<file path="src/rtl/bounce_sprite.sv">
// Bouncing sprite game object: position/direction/state advance once per frame on fsync,
// hit/miss are one-cycle registered pulses, active/pixel are combinational from the scan position.
module bounce_sprite #(
    parameter int          HRES         = 1280,
    parameter int          VRES         = 720,
    parameter int          OBJ_W        = 50,
    parameter int          OBJ_H        = 50,
    parameter int          VEL_X        = 12,
    parameter int          VEL_Y        = 12,
    parameter int          PADDLE_W     = 200,
    parameter int          PADDLE_H     = 20,
    parameter int          START_X      = 615,
    parameter int          START_Y      = 100,
    parameter int          SERVE_FRAMES = 60,
    parameter logic [23:0] COLOR        = 24'h00FF90
) (
    input  logic               pixel_clk,
    input  logic               rst,
    input  logic               fsync,
    input  logic               enable,
    input  logic signed [11:0] hpos,
    input  logic signed [11:0] vpos,
    input  logic signed [11:0] paddle_x,
    output logic [7:0]         pixel [0:2],
    output logic               active,
    output logic               hit,
    output logic               miss,
    output logic [7:0]         miss_count,
    output logic [1:0]         state
);

    typedef enum logic [1:0] {
        IDLE  = 2'd0,
        SERVE = 2'd1,
        MOVE  = 2'd2,
        MISS  = 2'd3
    } state_t;

    localparam logic signed [12:0] XMAX       = 13'(HRES - OBJ_W);
    localparam logic signed [12:0] YMAX       = 13'(VRES - PADDLE_H - OBJ_H);
    localparam logic signed [12:0] VX         = 13'(VEL_X);
    localparam logic signed [12:0] VY         = 13'(VEL_Y);
    localparam logic signed [12:0] OW1        = 13'(OBJ_W - 1);
    localparam logic signed [12:0] OH1        = 13'(OBJ_H - 1);
    localparam logic signed [12:0] PW1        = 13'(PADDLE_W - 1);
    localparam logic [15:0]        SERVE_LAST = 16'(SERVE_FRAMES - 1);

    state_t             st;
    logic signed [11:0] x;
    logic signed [11:0] y;
    logic               left;
    logic               up;
    logic [15:0]        frame_cnt;

    logic signed [12:0] x13;
    logic signed [12:0] y13;
    logic signed [12:0] h13;
    logic signed [12:0] v13;
    logic signed [12:0] pad13;
    logic signed [12:0] nx;
    logic signed [12:0] ny;
    logic signed [12:0] nx_clamped;
    logic               next_left;
    logic               overlap;

    assign x13   = 13'(x);
    assign y13   = 13'(y);
    assign h13   = 13'(hpos);
    assign v13   = 13'(vpos);
    assign pad13 = 13'(paddle_x);
    assign state = st;

    // Paddle overlap uses the already-clamped x so a wall bounce and paddle test agree in a corner frame.
    always_comb begin
        nx         = left ? (x13 - VX) : (x13 + VX);
        ny         = up   ? (y13 - VY) : (y13 + VY);
        nx_clamped = nx;
        next_left  = left;
        if (nx > XMAX) begin
            nx_clamped = XMAX;
            next_left  = 1'b1;
        end else if (nx < 13'sd0) begin
            nx_clamped = '0;
            next_left  = 1'b0;
        end
        overlap = ((nx_clamped + OW1) >= pad13) && (nx_clamped <= (pad13 + PW1));
    end

    assign active = (h13 >= x13) && (h13 <= (x13 + OW1)) &&
                    (v13 >= y13) && (v13 <= (y13 + OH1));

    always_comb begin
        pixel[0] = 8'h00;
        pixel[1] = 8'h00;
        pixel[2] = 8'h00;
        if (active) begin
            pixel[0] = COLOR[7:0];
            pixel[1] = COLOR[15:8];
            pixel[2] = COLOR[23:16];
        end
    end

    always_ff @(posedge pixel_clk or posedge rst) begin
        if (rst) begin
            st         <= IDLE;
            x          <= 12'(START_X);
            y          <= 12'(START_Y);
            left       <= 1'b0;
            up         <= 1'b0;
            frame_cnt  <= '0;
            miss_count <= '0;
            hit        <= 1'b0;
            miss       <= 1'b0;
        end else begin
            hit  <= 1'b0;
            miss <= 1'b0;
            if (fsync) begin
                if (!enable) begin
                    st <= IDLE;
                end else begin
                    case (st)
                        IDLE, MISS: begin
                            x         <= 12'(START_X);
                            y         <= 12'(START_Y);
                            left      <= 1'b0;
                            up        <= 1'b0;
                            frame_cnt <= '0;
                            st        <= SERVE;
                        end
                        SERVE: begin
                            frame_cnt <= frame_cnt + 16'd1;
                            if (frame_cnt == SERVE_LAST) begin
                                st <= MOVE;
                            end
                        end
                        MOVE: begin
                            x    <= nx_clamped[11:0];
                            left <= next_left;
                            if (ny < 13'sd0) begin
                                y  <= '0;
                                up <= 1'b0;
                            end else if (ny < YMAX) begin
                                y <= ny[11:0];
                            end else begin
                                y <= YMAX[11:0];
                                if (overlap) begin
                                    up  <= 1'b1;
                                    hit <= 1'b1;
                                end else begin
                                    miss <= 1'b1;
                                    st   <= MISS;
                                    if (miss_count != 8'hFF) begin
                                        miss_count <= miss_count + 8'd1;
                                    end
                                end
                            end
                        end
                        default: st <= IDLE;
                    endcase
                end
            end
        end
    end

endmodule

</file>
<file path="config.mk">
export PLATFORM = ihp-sg13g2
export DESIGN_NAME = bounce_sprite
export DESIGN_NICKNAME = d
export VERILOG_FILES = /design/src/rtl/bounce_sprite.sv
export SDC_FILE = /design/constraint.sdc
export NUM_CORES = 1
export LEC_CHECK = 0
export ABC_AREA = 1
export BUFFER_PORTS_ARGS = -buffer_cell sg13g2_buf_4
export CAP_MARGIN = 40
export CORE_MARGIN = 20
export CORE_UTILIZATION = 38
export CTS_CLUSTER_SIZE = 4
export DETAILED_ROUTE_END_ITERATION = 16
export GPL_ROUTABILITY_DRIVEN = 0
export PLACE_DENSITY_LB_ADDON = 0.15
export REMOVE_ABC_BUFFERS = 1
export SYNTH_ARGS = -nofsm -noshare
export SYNTH_HDL_FRONTEND = slang
export SYNTH_SLANG_ARGS = --single-unit
</file>
<file path="constraint.sdc">
create_clock -name pixel_clk -period 3.6 [get_ports pixel_clk]
set_input_delay 0.18 -clock pixel_clk [delete_from_list [all_inputs] [get_ports pixel_clk]]
set_output_delay 0.18 -clock pixel_clk [all_outputs]
set_load 0.02 [all_outputs]
</file>
======== Word-level counts from Yosys, hierarchy flattened ========
Cells that the tools add are included.
operators by class
  add/subtract/negate cells ............... 10
  order comparisons ....................... 10
  equality and inequality tests ........... 12
  mux-type cells .......................... 35
  bitwise gates (word level) .............. 3
  reductions and logical operators ........ 14
operators by type and width
  kind                                                                     count
  13-bit two-way mux                                                       4
  12-bit one-hot mux with 2 select lines                                   2
  16-bit one-hot mux with 2 select lines                                   1
  12-bit by 5-bit adder with 13-bit output (second input constant)         2
  12-bit by 7-bit adder with 13-bit output (second input constant)         2
  12-bit by 13-bit <= comparator with 1-bit output                         2
  13-bit by 1-bit < comparator with 1-bit output (second input constant)   2
  12-bit by 5-bit subtractor with 13-bit output (second input constant)    2
  12-bit greater-or-equal comparator                                       2
  12-bit two-way mux                                                       2
  24-bit two-way mux                                                       1
  3-bit != test (second input constant)                                    7
  1-bit two-way mux                                                        17
  16-bit by 1-bit adder with 16-bit output (second input constant)         1
  16-bit by 6-bit == test with 1-bit output (second input constant)        1
  12-bit by 9-bit adder with 13-bit output (second input constant)         1
  13-bit by 7-bit adder with 13-bit output (second input constant)         1
  13-bit by 12-bit greater-or-equal comparator with 1-bit output           1
  13-bit by 12-bit > comparator with 1-bit output (second input constant)  1
  13-bit <= comparator                                                     1
  13-bit by 11-bit < comparator with 1-bit output (second input constant)  1
  2-bit two-way mux                                                        5
  5-bit AND reduction                                                      2
  8-bit by 1-bit adder with 8-bit output (second input constant)           1
  other kinds (13)                                                         22
storage, ports and cells
  register bits after elaboration ......... 54
  input port bits ......................... 40
  output and inout bits ................... 37
  logic and storage cells ................. 93

======== Logic depth before layout (Yosys ltp) ========
Gate-level depths: netlist (run 1).
  word-level depth ........................ 14
  mapped depth ............................ 36
  gate-level depth less buffers ........... 35

======== Least setup slack after synthesis (run 1) ========
No wires, ideal clock.
  kind .................................... reg-to-reg
  start ................................... reg left
  end ..................................... reg miss_count[0]
  setup time .............................. 0.126 ns
  data arrival time ....................... 2.217 ns
  data required time ...................... 3.474 ns
  setup slack ............................. 1.258 ns
  cell stages (with the launch flop) ...... 24
  buffers on the path ..................... 2
  period minus slack after synthesis ...... 2.342 ns
  path through ............................ dfrbpq_1 > buf_8 > xnor2_1 > nand3_1 > nand2_2 > nand2_2 > o21ai_1 > nand2b_1 > nand2_2 > xnor2_1 > nand3_1 > nand2_2 > buf_8 > nand2b_2 > xnor2_1 > nor3_2 > nand2_1 > inv_1 > nand4_1 > o21ai_1 > nand2_2 > a21oi_2 > nand2_2 > xnor2_1
on the way
  word-level cells in the longest chain between the ends .. 9
  elaborated cells between the ends (all ways) .. 11
  those cells by class .................... 1 x add/sub; 4 x order compare; 3 x mux; 1 x bitwise; 2 x reduce/logical
ends and longest elaborated chain
  what                                                            RTL line  source
  start: declaration                                              51        logic left;
  start signal: assignment                                        138       left <= next_left;
  13-bit two-way mux *                                            75        nx = left ? (x13 - VX) : (x13 + VX);
  13-bit by 1-bit < comparator with 1-bit output                  82        end else if (nx < 13'sd0) begin
  13-bit two-way mux                                              82
  13-bit two-way mux *                                            79        if (nx > XMAX) begin
  13-bit by 7-bit adder with 13-bit output                        86        overlap = ((nx_clamped + OW1) >= pad13) && (nx_clamped <= (pad13 + PW1));
  13-bit by 12-bit greater-or-equal comparator with 1-bit output  86
  1-bit logical AND *                                             86
  1-bit NOT (no source line) *                                    --
  7-bit AND reduction (no source line) *                          --
  end signal: assignment                                          153       miss_count <= miss_count + 8'd1;
  end: declaration                                                28        output logic [7:0] miss_count,
Mark *: on every way between the ends. The rest lies on a longest branch, timed or not.
A chain may end at the register's enable or synchronous reset.

======== Worst setup path in the final report (run 1) ========
  start ................................... reg left
  end ..................................... reg miss_count[2]
Same word-level chain as after synthesis.

==> results of run 1 <==
==> layout make-up <==
class,instances,area share (%)
flip-flops and latches,50,27.1
inverters,108,6.59
clock buffers,9,2.35
multi-input cells,500,51.1
clock inverters,6,0.362
repair buffers,80,11.3
tie cells,14,1.12
==> flip-flops by register name, indices dropped and copies added (netlist names) <==
signal	cells
left	1
x	11
state	2
up	1
hit	1
frame_cnt	16
miss	1
miss_count	8
y	9
==> cells in the final DEF (no fill, tap or decap), types with 5 or more instances in the layout <==
cell and count:
nand2_1 122, inv_1 112, nor2_1 81, o21ai_1 69, buf_4 61, dfrbpq_1 50
xnor2_1 39, nand3_1 35, a21oi_1 28, a22oi_1 22, buf_1 19, nor3_1 17
nand2_2 14, tielo 14, xor2_1 13, nand2b_1 12, buf_8 9, nor2b_1 8
nor4_1 8, nand4_1 6, a21o_1 5
==> cell usage after synthesis (12+ instances only) <==
| cell | count |
|---|---|
| nand3_1 | 35 |
| nand2_1 | 122 |
| inv_1 | 106 |
| dfrbpq_1 | 50 |
| nor2_1 | 81 |
| xnor2_1 | 39 |
| a22oi_1 | 22 |
| nand2_2 | 14 |
| xor2_1 | 13 |
| buf_1 | 35 |
| o21ai_1 | 69 |
| nor3_1 | 17 |
| a21oi_1 | 28 |
| nand2b_1 | 12 |
==> power by group through the flow <==
stage / sequential (mW) / clock, mW / combinational (mW)
after floorplan: 0.965 / 0 / 0.661
after global placement: 0.965 / 0 / 0.875
after detailed placement: 0.966 / 0 / 0.895
after CTS: 0.959 / 0.344 / 0.902
after global routing: 0.971 / 0.367 / 1.01
final: 0.958 / 0.335 / 0.900
==> per-layer routing <==
layer   vias up  routed length (um)  GRT usage, %
Metal5        -                  28             0
Metal4        4                 258             0
Metal3       60                7150          10.4
Metal2     1866                8280          15.6
Metal1     2378                   -             -
==> stage by stage <==
stage	hold WS (ns)	setup WS, ns
floorplan	0.284	-0.507
CTS	0.263	0.546
global route	0.282	0.157
detailed placement	0.299	0.569
global placement	0.293	0.674
finish	0.271	0.547
==> path summary, 6_finish.rpt <==
path / start / endpoint / slack [ns] / cells past startpoint
worst max-delay path: left / miss_count[2] / 0.55 / 26
worst max register to register: left / miss_count[2] / 0.55 / 26
worst min register to register: state[0] / state[0] / 0.30 / 2
worst min-delay path: fsync / state[0] / 0.27 / 5
min in group asynchronous: rst / state[0] / 0.28 / 2
max in group asynchronous: rst / y[5] / 2.76 / 4
==> logic make-up after synthesis <==
logic type	Yosys count	synth area share (%)
XOR/XNOR	52	9.46
AND/OR/NAND/NOR	319	32.7
AO/OA/AOI/OAI	129	15.7
flip-flops	50	30.7
other	1	0.0909
buffers and inverters	146	11.3
==> critical path, stage by stage (launching register included) <==
cell	delay (ns)
dfrbpq_1	0.23
buf_1	0.18
xnor2_1	0.17
nand2_2	0.09
o21ai_1	0.15
nand2b_1	0.10
nand2_2	0.05
xnor2_1	0.15
nand3_1	0.16
nand2_2	0.10
buf_1	0.17
inv_4	0.07
o21ai_1	0.22
xnor2_1	0.17
nor2_1	0.08
nor2_2	0.06
nand2_2	0.06
nand2_2	0.03
nand2_2	0.05
nand2_2	0.03
nand2_2	0.04
nand2_2	0.04
nand2_2	0.08
a21oi_2	0.10
nand2_2	0.06
buf_1	0.15
o21ai_1	0.12
==> impl_metrics.yaml, run 1 <==
outcome:
  status: "finished, final reports clean"
timing:
  setup_viol: 0
  fmax_mhz: 328
  max_slew_margin_pct: 85.2
  fin_crit_ns: 3.05
  fin_skew_ns: 0.00270
  final_hold_viol_count: 0
  rsz0062_at_grt: "no"
  min_period_over_period_pct: 84.8
  slew_viol_final: 0
  worstMarginPinSlew_ns: 0.372
  drv_fanout: 0
  tns_ns: 0
floorplanning:
  fp.dieH_um: 185
  die_w_um: 185
  initial_core_util_pct: 39.5
  core_area_sq_um: 20200
  num_rows: 37
  n_tap_cell: 0
  pin_count: 77
  die-area_sq_um: 34200
power_and_ir_drop:
  fin_total_pwr_mw: 2.19
  p_comb_share_pct: 41.0
  power_leakage_nw: 727
  p_sw_mw: 0.765
  seqPwrFrac_pct: 43.7
  clkPwrFrac_pct: 15.3
  internal_power_mw: 1.43
  swShare_pct: 34.9
  pwr_density_cell_nw_per_um2: 243
  vdd_ir_drop_max_uv: 4770
clocking:
  cts_resized: 0
  cts.sinks: 50
  cts_max_path_buffers: 2
  hold_buffers: 0
  clkSlewWorstSetupHoldPaths_ns: 0.03
  clockRootBuffer: "buf_8"
  h-tree-depth: 3
  cts_buffers: 9
  post-cts-setup-buffers: 0
  cts_tree: "built"
  clk_latency_ns: 0.18
final_layout:
  layout.nets: 803
  area_growth_pct: 13.2
  fin_area_sq_um: 9030
  multi_input_area_sq_um: 4620
  fill_cells: 1324
  drive_above_1_share_pct: 12.1
  final_core_util_pct: 44.7
  regArea_sq_um: 2450
  fin_cells: 767
  n_antenna_cell: 0
synthesis:
  yosys-top-cells-area: "dfrbpq_1, nand2_1, o21ai_1"
  syn-cell-area_sq_um: 7980
  yosysTopAreaCell: "dfrbpq_1"
  synth-seq-cells: 50
  yosys_warnings: 1
  yosysUniqueCellTypes: 32
  synth_top_area_share_pct: 30.7
  synth_ff_type: "dfrbpq_1"
  ys_seq_area_share_pct: 30.7
  synthCells: 697
  synth_area_per_cell_sq_um: 11.5
job:
  drv_cap: 0
global_route:
  track_usage_pct: 6.36
  grt_overflow_total: 0
  antenna_found_initial: 0
  grt_max_degree: 9
  grt_pass1_vias: 4391
  grt_pass1_wl_mm: 25.8
drt:
  wl_mm: 15.7
  vias: 4308
  detail_route.wl_per_cell_um: 20.5
  drc: 0
  drtIter0Drc: 162
  antenna_left: 0
  viasPerCell: 5.62
  first_pass_iters: 4
placed_design:
  dpl.hpwl_mm: 13.3
  dp.cells: 752
  place_area_sq_um: 8790
  numPortBuffers: 61
worst_setup_path:
  arrival_ns: 3.10
  endpoint_kind: "flop"
  crit_fanout: 8
  cp.required_ns: 3.65
  critical_path_class: "reg2reg"
  cp-start-kind: "flop"
worst_hold_path:
  hold_path_class: "in2reg"
No activity file was read; power rests on OpenSTA's default activity.
==> run 2, diff against run 1 <==
--- a/config.mk
+++ b/config.mk
@@ -5,7 +5,7 @@
 export SDC_FILE = /design/constraint.sdc
 export NUM_CORES = 1
 export LEC_CHECK = 0
-export ABC_AREA = 1
+export ABC_AREA = 0
 export BUFFER_PORTS_ARGS = -buffer_cell sg13g2_buf_4
 export CAP_MARGIN = 40
 export CORE_MARGIN = 20
==> constraint.sdc (replaced) <==
create_clock -name pixel_clk -period 2.8 [get_ports pixel_clk]
set_input_delay 0.14 -clock pixel_clk [delete_from_list [all_inputs] [get_ports pixel_clk]]
set_output_delay 0.14 -clock pixel_clk [all_outputs]
set_load 0.02 [all_outputs]
==> run 2 against run 1 <==
Compared with the run above:
- critical path depth is 9 lower
- via count is 45% higher
- synthesized cell count is 26% higher
- cell count is 26% higher
- critical path type unchanged
- first-iteration DRC count is 88% higher
- global-route usage is 1.1 points higher
- sequential share of layout area is 5.6 points lower
- synthesized area is 29% higher
- worst setup slack worse by 0.39 ns
- die area is 22% higher
- clock power is 27% higher
==> impl_metrics.yaml, run 2 <==
power_and_ir_drop:
  clkPwrFrac_pct: 24.1
  seqPwrFrac_pct: 57.8
  internal_power_mw: 1.38
  vdd_ir_drop_max_uv: 12300
  p_comb_share_pct: 18.1
  pwr_density_cell_nw_per_um2: 154
  power_leakage_nw: 950
  p_sw_mw: 0.381
  swShare_pct: 21.6
drt:
  vias: 6259
  drtIter0Drc: 304
  antenna_left: 0
  viasPerCell: 6.47
  drc: 0
  detail_route.wl_per_cell_um: 25.0
  first_pass_iters: 7
  wl_mm: 24.2
worst_hold_path:
  hold_path_class: "in2reg"
  min_to: "state[1]"
  min_from: "fsync"
  whs_path_depth: 2
synthesis:
  yosysUniqueCellTypes: 34
  yosys_warnings: 1
  synth-seq-cells: 50
  yosysMostFrequentCell: "o21ai_1"
  syn-cell-area_sq_um: 10300
  synth_ff_type: "dfrbpq_1"
  yosysTopAreaCell: "dfrbpq_1"
  synthCells: 880
  synth_area_per_cell_sq_um: 11.7
  synth_top_area_share_pct: 23.9
  netlist_top_cells_count: "o21ai_1, buf_1, nor2_1"
  ys_seq_area_share_pct: 23.9
  yosys-top-cells-area: "dfrbpq_1, o21ai_1, buf_1"
worst_setup_path:
  cp-start-kind: "flop"
  path_buf_inv: 5
  startpoint: "left"
  ff2ff_setup_slack_ns: 0.16
  arrival_ns: 2.69
  cpPeakStageDelay_ns: 0.22
  endpoint_kind: "flop"
  r2r_start: "left"
  r2r-end: "up"
  slowest_stage: "dfrbpq_2"
  crit_fanout: 8
  crit_family: "simple AND/OR/NAND/NOR gates"
  path_cells: "buf_4, nor2_1, o21ai_1, nand3_1, buf_1, mux2_2, nand2_1, o21ai_1, buf_1, a221oi_1, and4_1, and4_1, a22oi_1, buf_8, buf_2, or3_1, a22oi_1"
  critical_path_class: "reg2reg"
  r2r_cells: 17
  cp.required_ns: 2.85
timing:
  drv_fanout: 0
  worstMarginPinSlew_ns: 0.416
  rsz0062_at_grt: "no"
  fmax_mhz: 379
  max_slew_margin_pct: 83.4
  holdWs_ns: 0.141
  slew_viol_final: 0
  fin_crit_ns: 2.64
  setup_ws_ns: 0.159
  fin_skew_ns: 0.00212
  final_hold_viol_count: 0
  setup_viol: 0
  min_period_over_period_pct: 94.3
placed_design:
  dpl.hpwl_mm: 19.7
  dp_slack_ns: 0.117
  place_area_sq_um: 11100
  numPortBuffers: 61
  dp.cells: 941
clocking:
  clockRootBuffer: "buf_8"
  cts_buffers: 9
  h-tree-depth: 3
  clkSlewWorstSetupHoldPaths_ns: 0.03
  cts_tree: "built"
  hold_buffers: 0
  cts_max_path_buffers: 2
  cts.sinks: 50
  clk_latency_ns: 0.17
global_route:
  grt_pass1_vias: 6198
  grt_overflow_total: 0
  grt_pass1_wl_mm: 38.3
  antenna_found_initial: 0
  track_usage_pct: 7.49
  grt_max_degree: 9
floorplanning:
  core_area_sq_um: 26100
  die_w_um: 204
  die-area_sq_um: 41800
  fp.dieH_um: 204
  num_rows: 42
  initial_core_util_pct: 39.4
  pin_count: 77
  n_tap_cell: 0
job:
  drv_cap: 0
final_layout:
  area_growth_pct: 11.5
  n_antenna_cell: 0
  largest_reg_flops: 16
  largest-register: "frame_cnt"
  largestRegisters: "frame_cnt x16, x x11, y x9"
  final_common_cell: "o21ai_1"
  fin_cells: 968
  final_cell_mix: "o21ai_1, buf_1, nor2_1, buf_4"
  layout.nets: 1004
  drive_above_1_share_pct: 10.3
  fin_area_sq_um: 11500
  fill_cells: 1717
outcome:
  status: "finished, final reports clean"
-- run 2: cell types whose count changed in the layout (fill, tap and decap cells not counted), moves of 16 or more --
cell and delta:
nor3_1 +16, a221oi_1 +19, buf_1 +75, nand4_1 +19
inv_1 -54, nor2b_1 +22, nand2b_1 +18, o21ai_1 +44
a21o_1 +18, nand2_1 -64, a21oi_1 +23
-- run 2: layout make-up --
cell class / instances / area, sq um / area share, %
inverter: 53 / 290 / 2.54
timing repair buffer: 168 / 1710 / 14.9
tie: 14 / 102 / 0.887
sequential: 50 / 2460 / 21.5
clock buffer: 9 / 212 / 1.85
multi-input combinational: 668 / 6640 / 58.0
clock inverter: 6 / 32.7 / 0.285
-- run 2: worst max-delay path by stage --
stage               cells after the start  slack [ns]       endpoint
global placement                       15        0.17  miss_count[0]
finish                                 17        0.16             up
global route                           17       0.008  miss_count[5]
detailed placement                     15        0.12  miss_count[0]
CTS                                    15         0.1  miss_count[0]
floorplan                              12       -0.40  miss_count[6]
-- run 2: stage by stage --
step                power [mW]  TNS, ns  utilization (%)
floorplan                 1.22    -3.05                -
global placement          1.33        0             42.4
detailed placement        1.34        0             42.4
CTS                       1.76        0             43.3
global route              1.83        0             43.9
finish                    1.76        0             43.9
-- run 2: timing repair --
action	4_1_cts	5_1_grt
setup buffers	0	12
setup endpoints to repair	0	19
gates resized for setup	0	16
-- run 2: logic make-up (layout without fill, tap and decap cells) --
logic type	Yosys count	after routing	synth area share, %
AND/OR/NAND/NOR	379	379	33.6
other	1	14	0.0707
buffers and inverters	161	236	11.7
XOR/XNOR	38	38	5.37
flip-flops	50	50	23.9
AO/OA/AOI/OAI	244	244	24.2
multiplexers	7	7	1.24
-- run 2: worst register-to-register path, delay by kind of cell, from the launching register on --
family | cells | stage delay [ns]
simple gates | 6 | 0.85
compound gates | 5 | 0.64
buf+inv | 5 | 0.57
flops | 1 | 0.22
mux | 1 | 0.20
-- run 2: per-layer routing --
layer / vias up / GRT usage [%] / wire, um
Metal1: 3242 / - / -
Metal2: 2853 / 18.5 / 12800
Metal3: 164 / 12.1 / 10700
Metal4: 0 / 0 / 745
Metal5: - / 0 / 0
-- run 2: power groups by stage --
| stage | combinational, mW | sequential, mW | clock (mW) |
|---|---|---|---|
| after floorplan | 0.194 | 1.03 | 0 |
| after global placement | 0.304 | 1.03 | 0 |
| after detailed placement | 0.310 | 1.03 | 0 |
| after CTS | 0.312 | 1.02 | 0.435 |
| after global routing | 0.350 | 1.02 | 0.461 |
| final | 0.319 | 1.02 | 0.424 |
==> run 3, diff against run 2 <==
--- a/config.mk
+++ b/config.mk
@@ -9,7 +9,7 @@
 export BUFFER_PORTS_ARGS = -buffer_cell sg13g2_buf_4
 export CAP_MARGIN = 40
 export CORE_MARGIN = 20
-export CORE_UTILIZATION = 38
+export CORE_UTILIZATION = 35
 export CTS_CLUSTER_SIZE = 4
 export DETAILED_ROUTE_END_ITERATION = 16
 export GPL_ROUTABILITY_DRIVEN = 0
==> run 3 against run 2 <==
Compared with the run above:
- non-clock buffer count shrank 1
- worst hold slack better by 0.0058 ns
- combinational power down 2%
- worst setup slack got worse by 0.024 ns
- die area increased by 6.9%
- sequential power about the same
- global-route usage shrank 0.53 points
- clock power increased by 1%
- critical path depth is the same
- final area fell by 0.21%
==> impl_metrics.yaml, run 3 (synthesized netlist as in run 2, its figures left out) <==
floorplanning:
  initial_core_util_pct: 36.1
  num_rows: 44
  core_area_sq_um: 28400
  n_tap_cell: 0
  die-area_sq_um: 44700
  fp.dieH_um: 211
  pin_count: 77
  die_w_um: 211
placed_design:
  dp_slack_ns: 0.104
  numPortBuffers: 61
  dpl.hpwl_mm: 19.4
  dp.cells: 944
drt:
  wl_mm: 23.6
  antenna_left: 0
  drtIter0Drc: 305
  first_pass_iters: 4
  drc: 0
  detail_route.wl_per_cell_um: 24.4
  viasPerCell: 6.31
  vias: 6106
global_route:
  grt_pass1_vias: 6207
  grt_pass1_wl_mm: 37.9
  antenna_found_initial: 0
  track_usage_pct: 6.96
  grt_max_degree: 9
  grt_overflow_total: 0
clocking:
  clkSlewWorstSetupHoldPaths_ns: 0.03
  clockRootBuffer: "buf_8"
  cts_max_path_buffers: 2
  cts_tree: "built"
  cts.sinks: 50
  clk_latency_ns: 0.18
  hold_buffers: 0
  cts_buffers: 9
  h-tree-depth: 3
timing:
  final_hold_viol_count: 0
  min_period_over_period_pct: 95.2
  fin_skew_ns: 0.00350
  max_slew_margin_pct: 83.8
  drv_fanout: 0
  slew_viol_final: 0
  setup_ws_ns: 0.135
  fin_crit_ns: 2.66
  setup_viol: 0
  tns_ns: 0
  fmax_mhz: 375
  worstMarginPinSlew_ns: 0.405
final_layout:
  largest_reg_flops: 16
  largest-register: "frame_cnt"
  n_antenna_cell: 0
  layout.nets: 1003
  final_cell_mix: "o21ai_1, buf_1, nor2_1, buf_4, inv_1"
  drive_above_1_share_pct: 10.3
  area_growth_pct: 11.3
  fin_cells: 967
  final_common_cell: "o21ai_1"
  largestRegisters: "frame_cnt x16, x x11, y x9"
  final_core_util_pct: 40.2
power_and_ir_drop:
  power_leakage_nw: 1100
  fin_total_pwr_mw: 1.76
  internal_power_mw: 1.38
  pwr_density_cell_nw_per_um2: 154
  p_sw_mw: 0.382
  clkPwrFrac_pct: 24.3
  seqPwrFrac_pct: 57.8
  vdd_ir_drop_max_uv: 12500
  swShare_pct: 21.7
  p_comb_share_pct: 17.8
worst_setup_path:
  crit_path_frequent_cell: "buf_2"
  r2r-end: "miss_count[6]"
  path_buf_inv: 5
  endpoint_kind: "flop"
  ff2ff_setup_slack_ns: 0.14
  cp-start-kind: "flop"
  arrival_ns: 2.72
  cp.required_ns: 2.86
  crit_family: "compound AO/OA/AOI/OAI gates"
  r2r_cells: 17
  path_cells: "buf_2, nand3b_1, buf_2, o21ai_1, nand3_1, a221oi_1, buf_2, nand2_2, o21ai_1, buf_2, a21o_1, and4_1, and4_1, a22oi_1, buf_8, o21ai_1, mux2_1"
  r2r_start: "left"
  cpPeakStageDelay_ns: 0.22
  crit_fanout: 8
  slowest_stage: "a221oi_1"
  critical_path_class: "reg2reg"
worst_hold_path:
  whs_path_depth: 2
  min_to: "state[1]"
  min_from: "fsync"
  hold_path_class: "in2reg"
outcome:
  status: "finished, final reports clean"
job:
  drv_cap: 0
## run 3: cell count changes in the layout (fill, tap and decap cells not counted), sizes merged
cell,before,now
buf,177,176
## run 3: metal layers
metal	track usage, %	routed length, um
Metal3	11.4	10500
Metal4	0	431
Metal2	17.1	12600
Metal5	0	8
## run 3: repair_timing
action	in CTS	in global routing
setup endpoints to repair	0	20
setup buffers	0	8
gates resized for setup	0	14
## run 3: worst max path at each step
stage | from | to | slack (ns) | cells after the start
floorplan | left | miss_count[6] | -0.40 | 12
global placement | x[4] | miss_count[3] | 0.1 | 16
global route | left | miss_count[3] | -0.002 | 18
detailed placement | x[4] | miss_count[4] | 0.10 | 16
CTS | x[4] | miss_count[4] | 0.08 | 16
finish | left | miss_count[6] | 0.14 | 17
## run 3: layout make-up
cell class	instances	area [sq um]
clock buffers	9	212
clock inverters	6	32.7
fillers	1894	17000
inverters	53	288
multi-input cells	668	6630
flip-flops and latches	50	2460
tie cells	14	102
repair buffers	167	1710
## run 3: worst register-to-register path, stage by stage (launching register included)
cell and delay (ns):
dfrbpq_2 0.21, buf_2 0.11, nand3b_1 0.12, buf_2 0.13
o21ai_1 0.05, nand3_1 0.12, a221oi_1 0.22, buf_2 0.15
nand2_2 0.09, o21ai_1 0.15, buf_2 0.16, a21o_1 0.15
and4_1 0.15, and4_1 0.20, a22oi_1 0.11, buf_8 0.11
o21ai_1 0.13, mux2_1 0.19
## run 3: power groups by stage
| stage | sequential, mW | clock [mW] | combinational [mW] |
|---|---|---|---|
| global route | 1.02 | 0.462 | 0.351 |
| CTS | 1.02 | 0.437 | 0.311 |
| finish | 1.02 | 0.429 | 0.314 |
| detailed placement | 1.03 | 0 | 0.310 |
| floorplan | 1.03 | 0 | 0.194 |
| global placement | 1.03 | 0 | 0.311 |
## run 3: per-stage QoR
| step | hold WS (ns) | instance area [sq um] |
|---|---|---|
| floorplan | 0.219 | 9450 |
| global placement | 0.298 | 11100 |
| detailed placement | 0.294 | 11100 |
| CTS | 0.138 | 11300 |
| global route | 0.135 | 11400 |
| finish | 0.147 | 11400 |
